[config.mk]
export PLATFORM = ihp-sg13g2
export DESIGN_NAME = wb_commit_unit
export DESIGN_NICKNAME = d
export VERILOG_FILES = /design/src/rtl/wb_commit_unit_pkg.sv /design/src/rtl/wb_commit_unit_load_extract.sv /design/src/rtl/wb_commit_unit.sv
export SDC_FILE = /design/constraint.sdc
export NUM_CORES = 1
export LEC_CHECK = 0
export BUFFER_PORTS_ARGS = -buffer_cell sg13g2_buf_2
export CORE_ASPECT_RATIO = 1.2
export CORE_MARGIN = 20
export CORE_UTILIZATION = 35
export CTS_BUF_LIST = sg13g2_buf_16
export CTS_CLUSTER_DIAMETER = 120
export DETAILED_ROUTE_END_ITERATION = 6
export GPL_TIMING_DRIVEN = 0
export PLACE_DENSITY_LB_ADDON = 0.05
export SETUP_SLACK_MARGIN = 0.1
export SLEW_MARGIN = 20
export SYNTH_ARGS = -nofsm -noshare
export SYNTH_HDL_FRONTEND = slang
export SYNTH_SLANG_ARGS = --single-unit
[constraint.sdc]
create_clock -name clk -period 1.7 [get_ports clk]
set_input_delay 0.255 -clock clk [delete_from_list [all_inputs] [get_ports clk]]
set_output_delay 0.255 -clock clk [all_outputs]
set_load 0.02 [all_outputs]
[src/rtl/wb_commit_unit_pkg.sv]
// Shared constants for the write-back/commit stage: result-source selects,
// load funct3 codes, FSM encoding and instruction field positions.
package wb_commit_unit_pkg;

   localparam logic [1:0] WB_ALU = 2'd0;
   localparam logic [1:0] WB_MEM = 2'd1;
   localparam logic [1:0] WB_PC4 = 2'd2;

   localparam logic [2:0] F3_LB  = 3'b000;
   localparam logic [2:0] F3_LH  = 3'b001;
   localparam logic [2:0] F3_LW  = 3'b010;
   localparam logic [2:0] F3_LBU = 3'b100;
   localparam logic [2:0] F3_LHU = 3'b101;

   localparam int RD_LSB = 7;
   localparam int RD_MSB = 11;
   localparam int F3_LSB = 12;
   localparam int F3_MSB = 14;

   typedef enum logic [1:0] {
      ST_IDLE     = 2'd0,
      ST_WAIT_MEM = 2'd1,
      ST_COMMIT   = 2'd2
   } state_e;

endpackage

[src/rtl/wb_commit_unit_load_extract.sv]
// Combinational load-data extraction: selects byte/half/word from the raw
// memory word by byte offset and sign- or zero-extends it.
module load_extract
   import wb_commit_unit_pkg::*;
(
   input  logic [2:0]  funct3,
   input  logic [1:0]  addr_lo,
   input  logic [31:0] rdata,
   output logic [31:0] ext_data
);

   logic [7:0]  byte_sel;
   logic [15:0] half_sel;

   always_comb begin
      byte_sel = 8'h00;
      case (addr_lo)
         2'd0:    byte_sel = rdata[7:0];
         2'd1:    byte_sel = rdata[15:8];
         2'd2:    byte_sel = rdata[23:16];
         default: byte_sel = rdata[31:24];
      endcase
      half_sel = addr_lo[1] ? rdata[31:16] : rdata[15:0];

      // Unknown codes fall back to a full word; misalignment never traps.
      case (funct3)
         F3_LB:   ext_data = {{24{byte_sel[7]}}, byte_sel};
         F3_LBU:  ext_data = {24'h000000, byte_sel};
         F3_LH:   ext_data = {{16{half_sel[15]}}, half_sel};
         F3_LHU:  ext_data = {16'h0000, half_sel};
         default: ext_data = rdata;
      endcase
   end

endmodule

[src/rtl/wb_commit_unit.sv]
// Write-back/commit stage: accepts retiring instructions, waits for load data
// when needed, and drives a registered register-file write port.
module wb_commit_unit
   import wb_commit_unit_pkg::*;
#(
   parameter int XLEN = 32,
   parameter int RAW  = 5,
   parameter int CNTW = 64
) (
   input  logic            clk,
   input  logic            rst_n,
   input  logic            in_valid,
   output logic            in_ready,
   input  logic [31:0]     in_inst,
   input  logic [XLEN-1:0] in_alu,
   input  logic [XLEN-1:0] in_pc4,
   input  logic [1:0]      in_wbsel,
   input  logic            in_regwen,
   input  logic [1:0]      in_addr_lo,
   input  logic            mem_rvalid,
   input  logic [XLEN-1:0] mem_rdata,
   output logic            rf_wen,
   output logic [RAW-1:0]  rf_addr,
   output logic [XLEN-1:0] rf_data,
   output logic            fwd_valid,
   output logic [CNTW-1:0] instret,
   output logic            stray_rsp
);

   state_e          state_q, state_d;
   logic [RAW-1:0]  rd_q, rd_d;
   logic [2:0]      f3_q, f3_d;
   logic            regwen_q, regwen_d;
   logic [1:0]      addr_lo_q, addr_lo_d;
   logic            rf_wen_q, rf_wen_d;
   logic [RAW-1:0]  rf_addr_q, rf_addr_d;
   logic [XLEN-1:0] rf_data_q, rf_data_d;
   logic [CNTW-1:0] instret_q, instret_d;
   logic            stray_q, stray_d;

   logic            accept;
   logic [RAW-1:0]  in_rd;
   logic [2:0]      in_f3;
   logic [XLEN-1:0] ext_data;
   logic            unused_inst_bits;

   assign in_rd            = in_inst[RD_MSB:RD_LSB];
   assign in_f3            = in_inst[F3_MSB:F3_LSB];
   assign unused_inst_bits = ^{in_inst[31:F3_MSB+1], in_inst[RD_LSB-1:0]};

   // Handshake: a transfer happens on a rising edge where in_valid && in_ready.
   // in_ready depends on state alone, so the producer may hold in_valid freely.
   assign in_ready = (state_q != ST_WAIT_MEM);
   assign accept   = in_valid && in_ready;

   load_extract u_load_extract (
      .funct3   (f3_q),
      .addr_lo  (addr_lo_q),
      .rdata    (mem_rdata),
      .ext_data (ext_data)
   );

   always_comb begin
      state_d   = state_q;
      rd_d      = rd_q;
      f3_d      = f3_q;
      regwen_d  = regwen_q;
      addr_lo_d = addr_lo_q;
      rf_wen_d  = 1'b0;
      rf_addr_d = rf_addr_q;
      rf_data_d = rf_data_q;
      instret_d = instret_q;
      stray_d   = stray_q | (mem_rvalid && (state_q != ST_WAIT_MEM));

      case (state_q)
         ST_WAIT_MEM: begin
            if (mem_rvalid) begin
               state_d   = ST_COMMIT;
               rf_wen_d  = regwen_q && (rd_q != '0);
               rf_addr_d = rd_q;
               rf_data_d = ext_data;
               instret_d = instret_q + CNTW'(1);
            end
         end
         default: begin
            if (!accept) begin
               state_d = ST_IDLE;
            end else if (in_wbsel == WB_MEM) begin
               // rf_* keep their last values until the load data arrives.
               state_d   = ST_WAIT_MEM;
               rd_d      = in_rd;
               f3_d      = in_f3;
               regwen_d  = in_regwen;
               addr_lo_d = in_addr_lo;
            end else begin
               state_d   = ST_COMMIT;
               rf_wen_d  = in_regwen && (in_rd != '0);
               rf_addr_d = in_rd;
               rf_data_d = (in_wbsel == WB_PC4) ? in_pc4 : in_alu;
               instret_d = instret_q + CNTW'(1);
            end
         end
      endcase
   end

   always_ff @(posedge clk or negedge rst_n) begin
      if (!rst_n) begin
         state_q   <= ST_IDLE;
         rd_q      <= '0;
         f3_q      <= '0;
         regwen_q  <= 1'b0;
         addr_lo_q <= '0;
         rf_wen_q  <= 1'b0;
         rf_addr_q <= '0;
         rf_data_q <= '0;
         instret_q <= '0;
         stray_q   <= 1'b0;
      end else begin
         state_q   <= state_d;
         rd_q      <= rd_d;
         f3_q      <= f3_d;
         regwen_q  <= regwen_d;
         addr_lo_q <= addr_lo_d;
         rf_wen_q  <= rf_wen_d;
         rf_addr_q <= rf_addr_d;
         rf_data_q <= rf_data_d;
         instret_q <= instret_d;
         stray_q   <= stray_d;
      end
   end

   assign rf_wen    = rf_wen_q;
   assign fwd_valid = rf_wen_q;
   assign rf_addr   = rf_addr_q;
   assign rf_data   = rf_data_q;
   assign instret   = instret_q;
   assign stray_rsp = stray_q;

endmodule

==> results of run 1 <==
sequential cells by signal, summed over array words and instances, names as in the netlist:
signal,cells
rf_data,32
rf_addr,5
stray_rsp,1
rd_q,5
regwen_q,1
instret,64
state_q,2
fwd_valid,1
f3_q,3
addr_lo_q,2
cells in the final DEF (no fill, tap or decap), types with 9 or more instances in the layout:
cell / n
sg13g2_nand3_1: 28
sg13g2_buf_1: 96
sg13g2_a21o_1: 17
sg13g2_o21ai_1: 61
sg13g2_buf_4: 10
sg13g2_buf_2: 227
sg13g2_nor2b_1: 11
sg13g2_and2_1: 15
sg13g2_a22oi_1: 21
sg13g2_nand2_1: 30
sg13g2_dfrbpq_1: 109
sg13g2_a221oi_1: 9
sg13g2_buf_16: 51
sg13g2_inv_1: 25
sg13g2_nand4_1: 26
sg13g2_nand2b_1: 18
sg13g2_a21oi_1: 33
sg13g2_mux2_1: 46
sg13g2_xnor2_1: 56
metrics by stage:
stage          utilization  TNS, ns  setup WS (ns)  total power [W]
3_3_place_gp         0.425   -28.76         -0.285          0.00541
5_1_grt              0.528        0        0.00550           0.0114
2_1_floorplan            -        0          0.185          0.00488
3_5_place_dp         0.437    -4.54         -0.252          0.00548
4_1_cts              0.516        0         0.0716           0.0111
6_report             0.528        0          0.114           0.0110
power breakdown:
| group | switching (W) | internal, W |
|---|---|---|
| registers | 0.000147 | 0.00410 |
| clock network | 0.00137 | 0.00419 |
| logic | 0.000697 | 0.000538 |
| total | 0.00222 | 0.00882 |
cell usage after synthesis:
cell type / count / area [µm²]
sg13g2_dfrbpq_1: 116 / 5680
sg13g2_o21ai_1: 61 / 553
sg13g2_xnor2_1: 56 / 813
sg13g2_mux2_1: 46 / 835
sg13g2_buf_1: 39 / 283
sg13g2_nand2_1: 35 / 254
sg13g2_a21oi_1: 34 / 308
sg13g2_nand3_1: 28 / 254
sg13g2_nand4_1: 26 / 283
sg13g2_a22oi_1: 21 / 228
sg13g2_a21o_1: 18 / 229
sg13g2_nand2b_1: 18 / 163
sg13g2_and2_1: 15 / 136
sg13g2_inv_1: 13 / 70.8
sg13g2_nor2b_1: 12 / 109
sg13g2_a221oi_1: 9 / 131
sg13g2_nor2_1: 9 / 65.3
sg13g2_and4_1: 8 / 116
sg13g2_xor2_1: 8 / 116
sg13g2_buf_2: 5 / 45.4
sg13g2_and3_1: 4 / 50.8
sg13g2_buf_4: 3 / 43.5
sg13g2_nand3b_1: 3 / 38.1
sg13g2_nor3_1: 3 / 27.2
sg13g2_and3_2: 2 / 25.4
sg13g2_inv_2: 2 / 14.5
sg13g2_nor4_1: 2 / 21.8
sg13g2_buf_8: 1 / 23.6
sg13g2_mux4_1: 1 / 38.1
sg13g2_nor3_2: 1 / 16.3
sg13g2_nor4_2: 1 / 21.8
sg13g2_or4_1: 1 / 14.5
cell type report:
type / instances / area (µm²) / share of cell area
Buffer: 48 / 432 / 0.0268
Clock buffer: 49 / 2220 / 0.138
Clock inverter: 12 / 65.3 / 0.00405
Inverter: 15 / 85.3 / 0.00529
Multi-Input combinational cell: 422 / 4880 / 0.303
Sequential cell: 116 / 5700 / 0.353
Timing Repair Buffer: 295 / 2750 / 0.170
kinds of logic after synthesis:
group,count (synthesis),share of synthesized area
compound gates,143,0.132
mux,47,0.0793
simple gates,168,0.145
buf+inv,63,0.0437
flops,116,0.516
xor+xnor,64,0.0844
routing by layer:
layer | vias to the layer above | wire [µm] | track usage
Metal3 | 90 | 14700 | 0.145
Metal4 | 2 | 611 | 0.00169
Metal1 | 2934 | - | -
Metal2 | 2658 | 16500 | 0.220
Metal5 | - | 4 | 0
repair_timing:
item | 4_1_cts | 5_1_grt
setup endpoints to repair | 70 | 64
resized for setup | 20 | 34
pin swaps | 10 | 17
hold buffers | 0 | 0
setup buffers | 7 | 19
endpoints found under the hold margin | 0 | 0
worst max-delay path by stage:
| stage | from | endpoint | slack, ns | cells after the start |
|---|---|---|---|---|
| after global placement | rst_n | instret[27]$_DFFE_PN0P_ | -0.29 | 1 |
| after detailed placement | in_wbsel[1] | rf_data[31]$_DFFE_PN0P_ | -0.25 | 11 |
| after CTS | state_q[0]$_DFFE_PN0P_ | rf_data[31]$_DFFE_PN0P_ | 0.07 | 13 |
| after global routing | instret[21]$_DFFE_PN0P_ | instret[49]$_DFFE_PN0P_ | 0.005 | 11 |
| final | instret[24]$_DFFE_PN0P_ | instret[45]$_DFFE_PN0P_ | 0.11 | 11 |
| after floorplan | instret[22]$_DFFE_PN0P_ | instret[58]$_DFFE_PN0P_ | 0.19 | 9 |
==> run summary, run 1 <==
The flow ran to the end, but the final reports show violations. The checks that failed: fanout limit. On the worst path, the slowest cell contributes a delay of 0.19 ns. The wire length of the first global-routing pass is 46,800 µm. The number of pins with negative max-slew slack in the final report is 0. The count of clock tree sinks is ~120. The site row count is 50. The total clock buffers created by CTS came out at 49. The synthesized area is approximately 11,000 µm².

The first detailed-routing pass ran for 4 iterations. The synthesized area per cell is 18.3 µm². The initial standard-cell utilization of the core is 0.360. The final clock period utilization by the worst path came out at 0.933. At the worst endpoint, the arrival time is between 1.5 and 2 ns.

The count of unresolved DRC violations after routing came out at 0. The slew at the pin closest to its max-slew limit is roughly 0.27 ns. The finished layout holds around 960 standard cells, fillers aside. For the worst flop-to-flop path, the logic depth is 11. The clock tree from TritonCTS is built. The cell at the root of the clock tree is sg13g2_buf_16. The height of the die is 234 µm. Relative to the synthesized area, the layout overhead comes to 46.5%. The remaining antenna violation count is 0. The leakage power came out at 1040 nW. The max-capacitance violation count is 0.

The initial antenna violation count came out at 0. The area of the die came out at 47,300 µm². The clock network latency to the later pin of the worst-skew pair came out at 0.29 ns. The cell family contributing the most delay on the critical path is simple AND/OR/NAND/NOR gates.

The register bit total from synthesis is 116. The via count of the first global-routing pass was 6,186. The max-fanout violation count came out at 1.

The core region is 30,600 µm². The fraction of layout instances using a drive strength above 1 came out at 0.332. STA classifies the critical path endpoint as a register. Dividing the detail-routed wire length by the instance count gives 33.3 µm. The net count of the finished layout is 1,084. Setup violations remaining at the end of the flow were counted as 0. The clock tree skew after final layout is slightly below 0.009 ns. At the end of routability-driven placement, the weighted congestion stood at 0.616.

Counting every net in the synthesized netlist gives 738. Once placement finished, the instance area stood at 13,400 µm². In this run the most critical hold path is launched from mem_rvalid. The hold slack is 0.174 ns. After synthesis, the netlist uses 32 different library cells. For this block, the routed nets add up to 31,900 µm of wire. The number of top-level pins came out at 242. Traced cell by cell, the critical path runs through and4_1, buf_2, and4_1, buf_8, nand3_1, buf_4, nor4_2, buf_8, buf_1, nand4_1, xnor2_1. The number of fill cells is approximately 1,700. Static timing analysis puts the maximum clock frequency at 630 MHz. The maximum level of the CTS H-tree came out at 5. The maximum number of pins on one net before global-route repair came out at 17. The aggregate global-route resource usage came out at 0.0893. The setup slack on the worst flop-to-flop path is 0.11 ns.

The detailed router's first-iteration violation count is 282. After global routing the overflow that remains totals 0. The total placed cells including tap cells came out at between 800 and 900. Power spread over the standard cell area amounts to 684 nW/µm².

The highest ir drop seen on vdd is 0.00837 V. The worst reg2reg path endpoint is instret[45]$_DFFE_PN0P_. The remaining max-slew budget at the tightest pin came out at 0.890.

The floorplan step set the die width to between 200 and 250 µm. Summing all non-filler instances in the final layout gives an area of 16,100 µm². The final critical-path required period came out at 1.59 ns. Port buffering added 217 buffers. The HPWL after detailed placement is 25,400 µm. The total count of hold-check failures in the final report came out at 0. Dividing the detail-routed via count by the number of cells gives 5.94. For the worst setup path, the data required time is 1.86 ns.

In this run the critical register-to-register path is launched from instret[24]$_DFFE_PN0P_. The slowest stage cell on the critical path is sg13g2_dfrbpq_2. The critical path in this run is classified as register to register.

The register area share after synthesis came out at 0.516. Synthesis handed over a netlist of 601 instances. The count of buffering cells on the critical path with inverters included is 5. Setup repair after global routing could not meet its margin everywhere. The antenna diode count is 0. The deepest clock path buffer count came out at 3. The path class of the tightest hold or removal check is primary input to register. For hold timing, the worst endpoint is state_q[0]$_DFFE_PN0P_. The hold-critical path depth came out at 2. For this run, the number of Yosys warnings is 1. Clock-pin slew was measured on the worst setup and hold paths at 0.02 ns.

The via count is 5,684. In this run the worst path has a maximum fanout of 3. STA classifies the critical path startpoint as a register. The design received a total of 0 well taps at floorplan.
No activity file was read; power rests on OpenSTA's default activity.
==> inputs of run 2 (changes only) <==
--- a/config.mk
+++ b/config.mk
@@ -18,4 +18,5 @@
 export SLEW_MARGIN = 20
 export SYNTH_ARGS = -nofsm -noshare
 export SYNTH_HDL_FRONTEND = slang
+export SYNTH_HIERARCHICAL = 1
 export SYNTH_SLANG_ARGS = --single-unit
==> run 2 against run 1 <==
  * The run still ends with fanout limit unresolved
  * Global-route usage fell by 0.27 points
  * Cell area rose by 7.5%
  * Sequential power barely moved
  * Largest cell class is now multi-input gates
==> run summary, run 2 <==
The area of all placed cells without fillers came out at 17,300 µm² (+7.5%). The peak fanout along the critical path is 8 (+5). The wire length of the first global-routing pass came out at 50,300 µm (+7.6%). The count of unique library cells instantiated by Yosys is 37 (+16%).

The signal arrival time at the worst endpoint came out at 1.66 ns (-0.09 ns). The hold-critical path depth came out at 2 (unchanged). The total of buffers placed on input and output ports came out at 217 (unchanged). The number of top-level pins came out at 242 (unchanged). The worst setup slack after layout came out at 0.196 ns (+0.0822 ns).

In the synthesized netlist the dominant register cell turns out to be sg13g2_dfrbpq_1. The detailed router's first-iteration violation count came to 288 (+2.1%). The clock network latency to the later pin of the worst-skew pair is 0.29 ns (about the same). The total grt overflow came out at 0 (unchanged). The share of Yosys cell area claimed by the top area cell type came out at 0.461 (-0.0553). The count of unresolved DRC violations after routing came out at 0 (unchanged). The highest ir drop seen on vdd was 0.0121 V (+45%). The routed wire length on Metal4 is 867 µm (+42%). The cell at the root of the clock tree is sg13g2_buf_16.

The critical path launch point type is a register. The final weighted congestion of routability-driven global placement came out at 0.571 (-7.2%). The synthesized instance count is 711 (+18%). The largest total area in the synthesized netlist belongs to sg13g2_dfrbpq_1.

The overall routed net length came to 33,900 µm (+6.5%). The sum of net half-perimeters after detailed placement came out at 27,600 µm (+8.6%). The final clock period utilization by the worst path came out at 0.885 (-0.0483). The leakage power came out at 1180 nW (+13%).

The clock tree from TritonCTS is built. The maximum level of the CTS H-tree is 5 (unchanged). The power per standard cell area is 653 nW/µm² (-4.6%). The wire length on Metal2 is 18,100 µm (+9.5%). The total count of hold-check failures in the final report is 0 (unchanged). The upper clock frequency limit was 665 MHz (+5.5%). The layout net count came out at 1,199 (+11%). The clock-pin slew reported for the worst setup and hold paths after clock tree synthesis came to 0.02 ns (about the same). The total nets after synthesis came out at 848 (+15%).

The synthesized area per cell is 17.3 µm² (-5.3%). The per-cell routed wire length was 31.7 µm (-4.9%). The via count of the first global-routing pass is 6,728 (+8.8%). The core area is 34,200 µm² (+12%). The remaining max-slew budget at the tightest pin is 0.886 (-0.00460).

The max-capacitance violation count is 0 (unchanged). The post-placement cell area came out at 14,700 µm² (+10%). The max-fanout violation count came out at 1 (unchanged). The final setup violation count is 0 (unchanged). The synthesized area was 12,300 µm² (+12%). The warning count from the yosys run came to 4 (+3). The remaining antenna violation count came out at 0 (unchanged). The endpoint type of the worst setup path is a register. The antenna diode count is 0 (unchanged).

The site row count came out at 53 (+6.0%). The data required time of the critical path came to 1.86 ns (about the same). Relative to the synthesized area, the layout overhead comes to 40.5%. The hold path endpoint is f3_q[1]$_DFFE_PN0P_. The post-place setup slack is -0.297 ns (-0.0457 ns). The cell count of the worst reg-to-reg path came out at 12 (+1). The count of clock tree sinks was 116 (unchanged).

The flow ran to the end, but the final reports show violations. The initial standard-cell utilization of the core is 0.360 (about the same). The final core utilization is 0.506 (-0.0213). The tapcell count is 0 (unchanged). The deepest clock path buffer count is 3 (unchanged).

The aggregate global-route resource usage was 0.0866 (-0.00268). The number of vias per cell after detailed routing came out at 5.85 (-1.5%). The most common cell after layout, fill and taps aside is sg13g2_buf_2.

The via count is 6,273 (+10%). The slew at the pin closest to its max-slew limit was 0.286 ns (+0.0115 ns). The fraction of layout instances using a drive strength above 1 is 0.333 (+0.000734). The total clock buffers created by CTS is 49 (unchanged).

The worst hold path begins at in_inst[13]. The register bit total from synthesis is 116 (unchanged). Sorting the synthesized cells by area gives the leading types as sg13g2_dfrbpq_1, sg13g2_mux2_1, sg13g2_xor2_1, sg13g2_nand2_1, sg13g2_o21ai_1.

The worst register-to-register path ends at rf_data[26]$_DFFE_PN0P_. In the synthesized netlist, the cells that appear most often are sg13g2_dfrbpq_1, sg13g2_nand2_1, sg13g2_mux2_1, sg13g2_o21ai_1, sg13g2_and2_1. The wire length on Metal3 came out at 15,000 µm (+1.7%).

The initial antenna violation count was 0 (unchanged). The height of the die came out at 246 µm (+4.8%). The final critical-path required period came out at 1.50 ns (-0.0822 ns). The type of the worst setup path is register to register. The clock tree skew after final layout is 0.00828 ns (-0.000517 ns).

The setup slack on the worst flop-to-flop path was 0.20 ns (+0.08 ns). The maximum number of pins on one net before global-route repair is 17 (unchanged). The die extent in x is 211 µm (+4.7%). The area of the die came to 51,900 µm² (+9.7%).

Leaving out fill and tap cells, the most frequent cells in the layout are sg13g2_buf_2, sg13g2_dfrbpq_1, sg13g2_buf_1, sg13g2_nand2_1, sg13g2_mux2_1. Setup repair after global routing left no endpoint under its margin. In this run the critical register-to-register path is launched from addr_lo_q[0]$_DFFE_PN0P_.

The flip-flop count of the largest register after layout came out at 64 (unchanged). The number of pins with negative max-slew slack in the final report is 0 (unchanged). The register area share after synthesis came out at 0.461 (-0.0553). The final reports fail on fanout limit. The first-pass iteration count of the detailed router is 4 (unchanged). The cell with the most instances after synthesis is sg13g2_dfrbpq_1. The class of the tightest hold or removal check is primary input to register.
-- run 2: cell types whose count changed after synthesis, sizes merged, moves of 22 or more --
cell | before | now
nor3 | 4 | 26
xor2 | 8 | 37
nor4 | 3 | 29
xnor2 | 56 | 27
and2 | 15 | 40
nand2 | 35 | 72
-- run 2: power breakdown --
group	switching (W)	internal, W
clock network	0.00135	0.00419
registers	0.000158	0.00407
logic	0.000804	0.000746
-- run 2: cells by family (layout without fill, tap and decap cells) --
| kind of cell | count (synthesis) | count (layout) | synth area share |
|---|---|---|---|
| simple gates | 278 | 278 | 0.221 |
| mux | 59 | 59 | 0.0868 |
| xor+xnor | 64 | 64 | 0.0753 |
| buf+inv | 74 | 435 | 0.0608 |
| flops | 116 | 116 | 0.461 |
| compound gates | 120 | 120 | 0.0950 |
-- run 2: how the worst max path moves through the flow --
| stage | slack (ns) | startpoint | endpoint | cells past startpoint |
|---|---|---|---|---|
| 2_1_floorplan | 0.39 | instret[21]$_DFFE_PN0P_ | instret[60]$_DFFE_PN0P_ | 7 |
| 3_3_place_gp | -0.34 | rst_n | instret[58]$_DFFE_PN0P_ | 1 |
| 3_5_place_dp | -0.30 | instret[36]$_DFFE_PN0P_ | instret[60]$_DFFE_PN0P_ | 9 |
| 4_1_cts | 0.09 | instret[35]$_DFFE_PN0P_ | instret[60]$_DFFE_PN0P_ | 10 |
| 5_1_grt | 0.10 | state_q[0]$_DFFE_PN0P_ | instret[44]$_DFFE_PN0P_ | 9 |
| 6_report | 0.20 | addr_lo_q[0]$_DFFE_PN0P_ | rf_data[26]$_DFFE_PN0P_ | 12 |
-- run 2: metal layers --
layer,part of all wire,up-vias,global-route usage
Metal3,0.44,104,0.138
Metal2,0.53,2892,0.217
Metal1,-,3277,-
Metal4,0.026,0,0.000589
Metal5,0,-,0
-- run 2: repair_timing --
action                     4_1_cts  5_1_grt
pin swaps                        8       12
setup endpoints to repair       67       70
gates resized for setup         17       20
setup buffers                    9       13
hold buffers                     0        0
-- run 2: final cells by class --
| class | count | area, µm² |
|---|---|---|
| fillers | 2026 | 16900 |
| flip-flops and latches | 116 | 5690 |
| clock buffers | 49 | 2220 |
| plain buffers | 48 | 599 |
| inverters | 26 | 158 |
| clock inverters | 12 | 65.3 |
| repair buffers | 300 | 2670 |
| multi-input cells | 521 | 5930 |
-- run 2: worst max-delay path, cell delays in order, from the launching register on --
cell	delay, ns
sg13g2_dfrbpq_1	0.21
sg13g2_buf_8	0.10
sg13g2_buf_1	0.17
sg13g2_nand2b_1	0.09
sg13g2_mux2_1	0.14
sg13g2_nand3b_1	0.06
sg13g2_buf_4	0.11
sg13g2_buf_8	0.07
sg13g2_buf_4	0.11
sg13g2_o21ai_1	0.05
sg13g2_nand2_1	0.04
sg13g2_o21ai_1	0.10
sg13g2_mux2_1	0.14
-- run 2: through the flow --
step / hold slack, ns / setup TNS (ns) / power, W / instances
finish: 0.172 / 0 / 0.0113 / 1072
global route: 0.130 / 0 / 0.0117 / 1072
CTS: 0.128 / 0 / 0.0114 / 1059
detailed placement: 0.277 / -3.69 / 0.00579 / 989
global placement: 0.271 / -29.02 / 0.00574 / 928
floorplan: 0.279 / 0 / 0.00514 / 711
==> inputs of run 3 (changes only) <==
--- a/config.mk
+++ b/config.mk
@@ -15,7 +15,7 @@
 export GPL_TIMING_DRIVEN = 0
 export PLACE_DENSITY_LB_ADDON = 0.05
 export SETUP_SLACK_MARGIN = 0.1
-export SLEW_MARGIN = 20
+export SLEW_MARGIN = 10
 export SYNTH_ARGS = -nofsm -noshare
 export SYNTH_HDL_FRONTEND = slang
 export SYNTH_HIERARCHICAL = 1
==> constraint.sdc (replaced) <==
create_clock -name clk -period 1.3 [get_ports clk]
set_input_delay 0.195 -clock clk [delete_from_list [all_inputs] [get_ports clk]]
set_output_delay 0.195 -clock clk [all_outputs]
set_load 0.02 [all_outputs]
==> run 3 against run 2 <==
  * The run ends with fanout limit, setup timing unresolved
  * Maximum frequency rose by 3.3%
  * First-iteration DRC count rose by 5.9%
  * Setup slack got worse by 0.35 ns
  * Clock skew rose by 0.0079 ns
  * Largest cell class unchanged
==> run summary, run 3 (synthesis gave the netlist of run 2 again) <==
The final setup violation count is 61 (+61). The initial standard-cell utilization of the core came out at 0.360 (unchanged). The signal arrival time at the worst endpoint is 1.61 ns (-0.05 ns). The tapcell count is 0 (unchanged).

The number of fill cells is 1,801 (-11%). The upper clock frequency limit is 687 MHz (+3.3%). The final critical-path required period came out at 1.46 ns (-0.0483 ns). The max-fanout violation count came out at 1 (unchanged). The clock network latency to the later pin of the worst-skew pair is 0.29 ns (about the same). The endpoint type of the worst setup path is a register. The critical path in this run is classified as register to register. The highest ir drop seen on vdd came out at 0.00735 V (-39%).

The deepest clock path buffer count is 3 (unchanged). The number of vias per cell after detailed routing is 5.73 (-2.1%). The number of top-level pins is 242 (unchanged). The area growth from synthesis to layout is 61.1%. The initial antenna violation count came to 0 (unchanged).

The routed wire length on Metal4 came to 482 µm (-44%). The final cell count without fillers is 1,156 (+7.8%). The wire length of the first global-routing pass was 53,700 µm (+6.7%). The count of clock tree sinks is 116 (unchanged). The remaining antenna violation count came to 0 (unchanged). The total placed cells including tap cells is 990 (+0.10%). The core area came out at 34,200 µm² (unchanged). The sequential cell area is 5750 µm² (+1.1%). The total grt overflow came to 0 (unchanged). The remaining max-slew budget at the tightest pin is 0.891 (+0.00473). The area of the die is 51,900 µm² (unchanged). The count of unresolved DRC violations after routing came out at 0 (unchanged). TritonCTS built the clock tree. The hold slack came out at 0.0901 ns (-0.0821 ns). The clock tree skew after final layout came to 0.0162 ns (+0.00790 ns). The leakage power is 1100 nW (-7.3%). The total clock buffers created by CTS is 49 (unchanged). The number of pins with negative max-slew slack in the final report is 0 (unchanged). The aggregate global-route resource usage is 0.0918 (+0.00510). The site row count came to 53 (unchanged).

The layout net count came out at 1,282 (+6.9%). The peak fanout along the critical path is 8 (unchanged). The data required time of the critical path is 1.46 ns (-0.40 ns). The slew at the pin closest to its max-slew limit is 0.275 ns (-0.0119 ns). The detailed router's first-iteration violation count is 305 (+5.9%). The sum of net half-perimeters after detailed placement is 27,800 µm (+0.67%). The run finished, with violations left.

The via count came out at 6,625 (+5.6%). The clock-pin slew reported for the worst setup and hold paths after clock tree synthesis was 0.02 ns (about the same). The class of the tightest hold or removal check is primary input to register.

Setup repair after global routing could not meet its margin everywhere. The final clock period utilization by the worst path is 1.12 (+0.235). The via count of the first global-routing pass is 7,197 (+7.0%). The fraction of layout instances using a drive strength above 1 is 0.420 (+0.0865). The first-pass iteration count of the detailed router is 4 (unchanged). The total of buffers placed on input and output ports came out at 217 (unchanged). The power per standard cell area came out at 769 nW/µm² (+18%). The antenna diode count is 0 (unchanged). The final weighted congestion of routability-driven global placement is 0.580 (+1.5%). The maximum level of the CTS H-tree is 5 (unchanged). The flip-flop count of the largest register after layout is 64 (unchanged).

The height of the die is 246 µm (unchanged). The checks that failed: fanout limit, setup timing. The library cells used most frequently in the layout, excluding fill and tap cells, are sg13g2_buf_2, sg13g2_buf_1, sg13g2_buf_16, sg13g2_dfrbpq_1, sg13g2_nand2_1. The per-cell routed wire length came out at 31.6 µm (about the same). The wire length on Metal2 is 19,900 µm (+9.8%). The total count of hold-check failures in the final report was 0 (unchanged). The maximum number of pins on one net before global-route repair was 17 (unchanged). The library cell used most frequently in the layout, excluding fill and tap cells, is sg13g2_buf_2. The worst setup path is launched from a register.

The die extent in x is 211 µm (unchanged). The max-capacitance violation count is 0 (unchanged). The cell at the root of the clock tree is sg13g2_buf_16. The overall routed net length came out at 36,600 µm (+7.8%). The wire length on Metal3 is 16,200 µm (+8.3%). The area of the multi-input gates came out at 6190 µm² (+4.5%). The worst setup slack after layout came to -0.156 ns (-0.352 ns).
## run 3: changes by cell type in the layout (fill, tap and decap cells not counted), sizes merged
cell,before,now
buf,397,480
inv,38,39
## run 3: critical path: stages, from the launching register on
cell and delay (ns):
sg13g2_dfrbpq_2 0.18, sg13g2_nand4_1 0.12, sg13g2_buf_4 0.11, sg13g2_nor4_2 0.21
sg13g2_nand2_2 0.10, sg13g2_buf_8 0.10, sg13g2_buf_16 0.07, sg13g2_buf_16 0.07
sg13g2_buf_16 0.07, sg13g2_buf_1 0.07, sg13g2_nor4_2 0.10, sg13g2_xor2_1 0.12
## run 3: final cells by class
cell class | instances | share of cell area
repair buffers | 383 | 0.229
flip-flops and latches | 116 | 0.289
clock buffers | 49 | 0.112
multi-input cells | 521 | 0.312
plain buffers | 48 | 0.0460
clock inverters | 13 | 0.00356
inverters | 26 | 0.00849
## run 3: power by group
group          internal (W)  switching, W
Clock               0.00548       0.00179
Sequential          0.00535      0.000218
Combinational       0.00130       0.00115
Total                0.0121       0.00315
## run 3: metal layers
metal / vias up / part of all wire / GRT usage
Metal3: 75 / 0.44 / 0.146
Metal5: - / 0 / 0
Metal2: 3099 / 0.54 / 0.229
Metal4: 0 / 0.013 / 0.00109
Metal1: 3451 / - / -
## run 3: path summary, 6_finish.rpt
check / end / slack, ns / startpoint / cells past startpoint
hold reg to reg: instret[59]$_DFFE_PN0P_ / 0.28 / instret[59]$_DFFE_PN0P_ / 1
min in group asynchronous: instret[33]$_DFFE_PN0P_ / 0.32 / rst_n / 2
setup reg to reg: instret[62]$_DFFE_PN0P_ / -0.16 / instret[37]$_DFFE_PN0P_ / 11
max in group asynchronous: rf_data[2]$_DFFE_PN0P_ / 0.33 / rst_n / 5
setup / recovery: instret[62]$_DFFE_PN0P_ / -0.16 / instret[37]$_DFFE_PN0P_ / 11
hold / removal: fwd_valid$_DFF_PN0_ / 0.09 / in_regwen / 3
## run 3: metrics by stage
stage	cell area (µm²)	setup TNS, ns	power, W	utilization	setup slack, ns
2_1_floorplan	12400	0	0.00674	-	0.0902
3_3_place_gp	14400	-73.80	0.00752	0.420	-0.666
3_5_place_dp	14800	-30.78	0.00759	0.433	-0.598
4_1_cts	19100	-2.16	0.0152	0.559	-0.151
5_1_grt	19900	-11.00	0.0158	0.580	-0.227
6_report	19900	-3.46	0.0153	0.580	-0.156
## run 3: repair_timing
action                                  CTS  global route
resized for setup                       190            49
setup buffers                            71            33
pin swaps                                69            75
endpoints found under the setup margin  103           109
hold buffers                              0             0
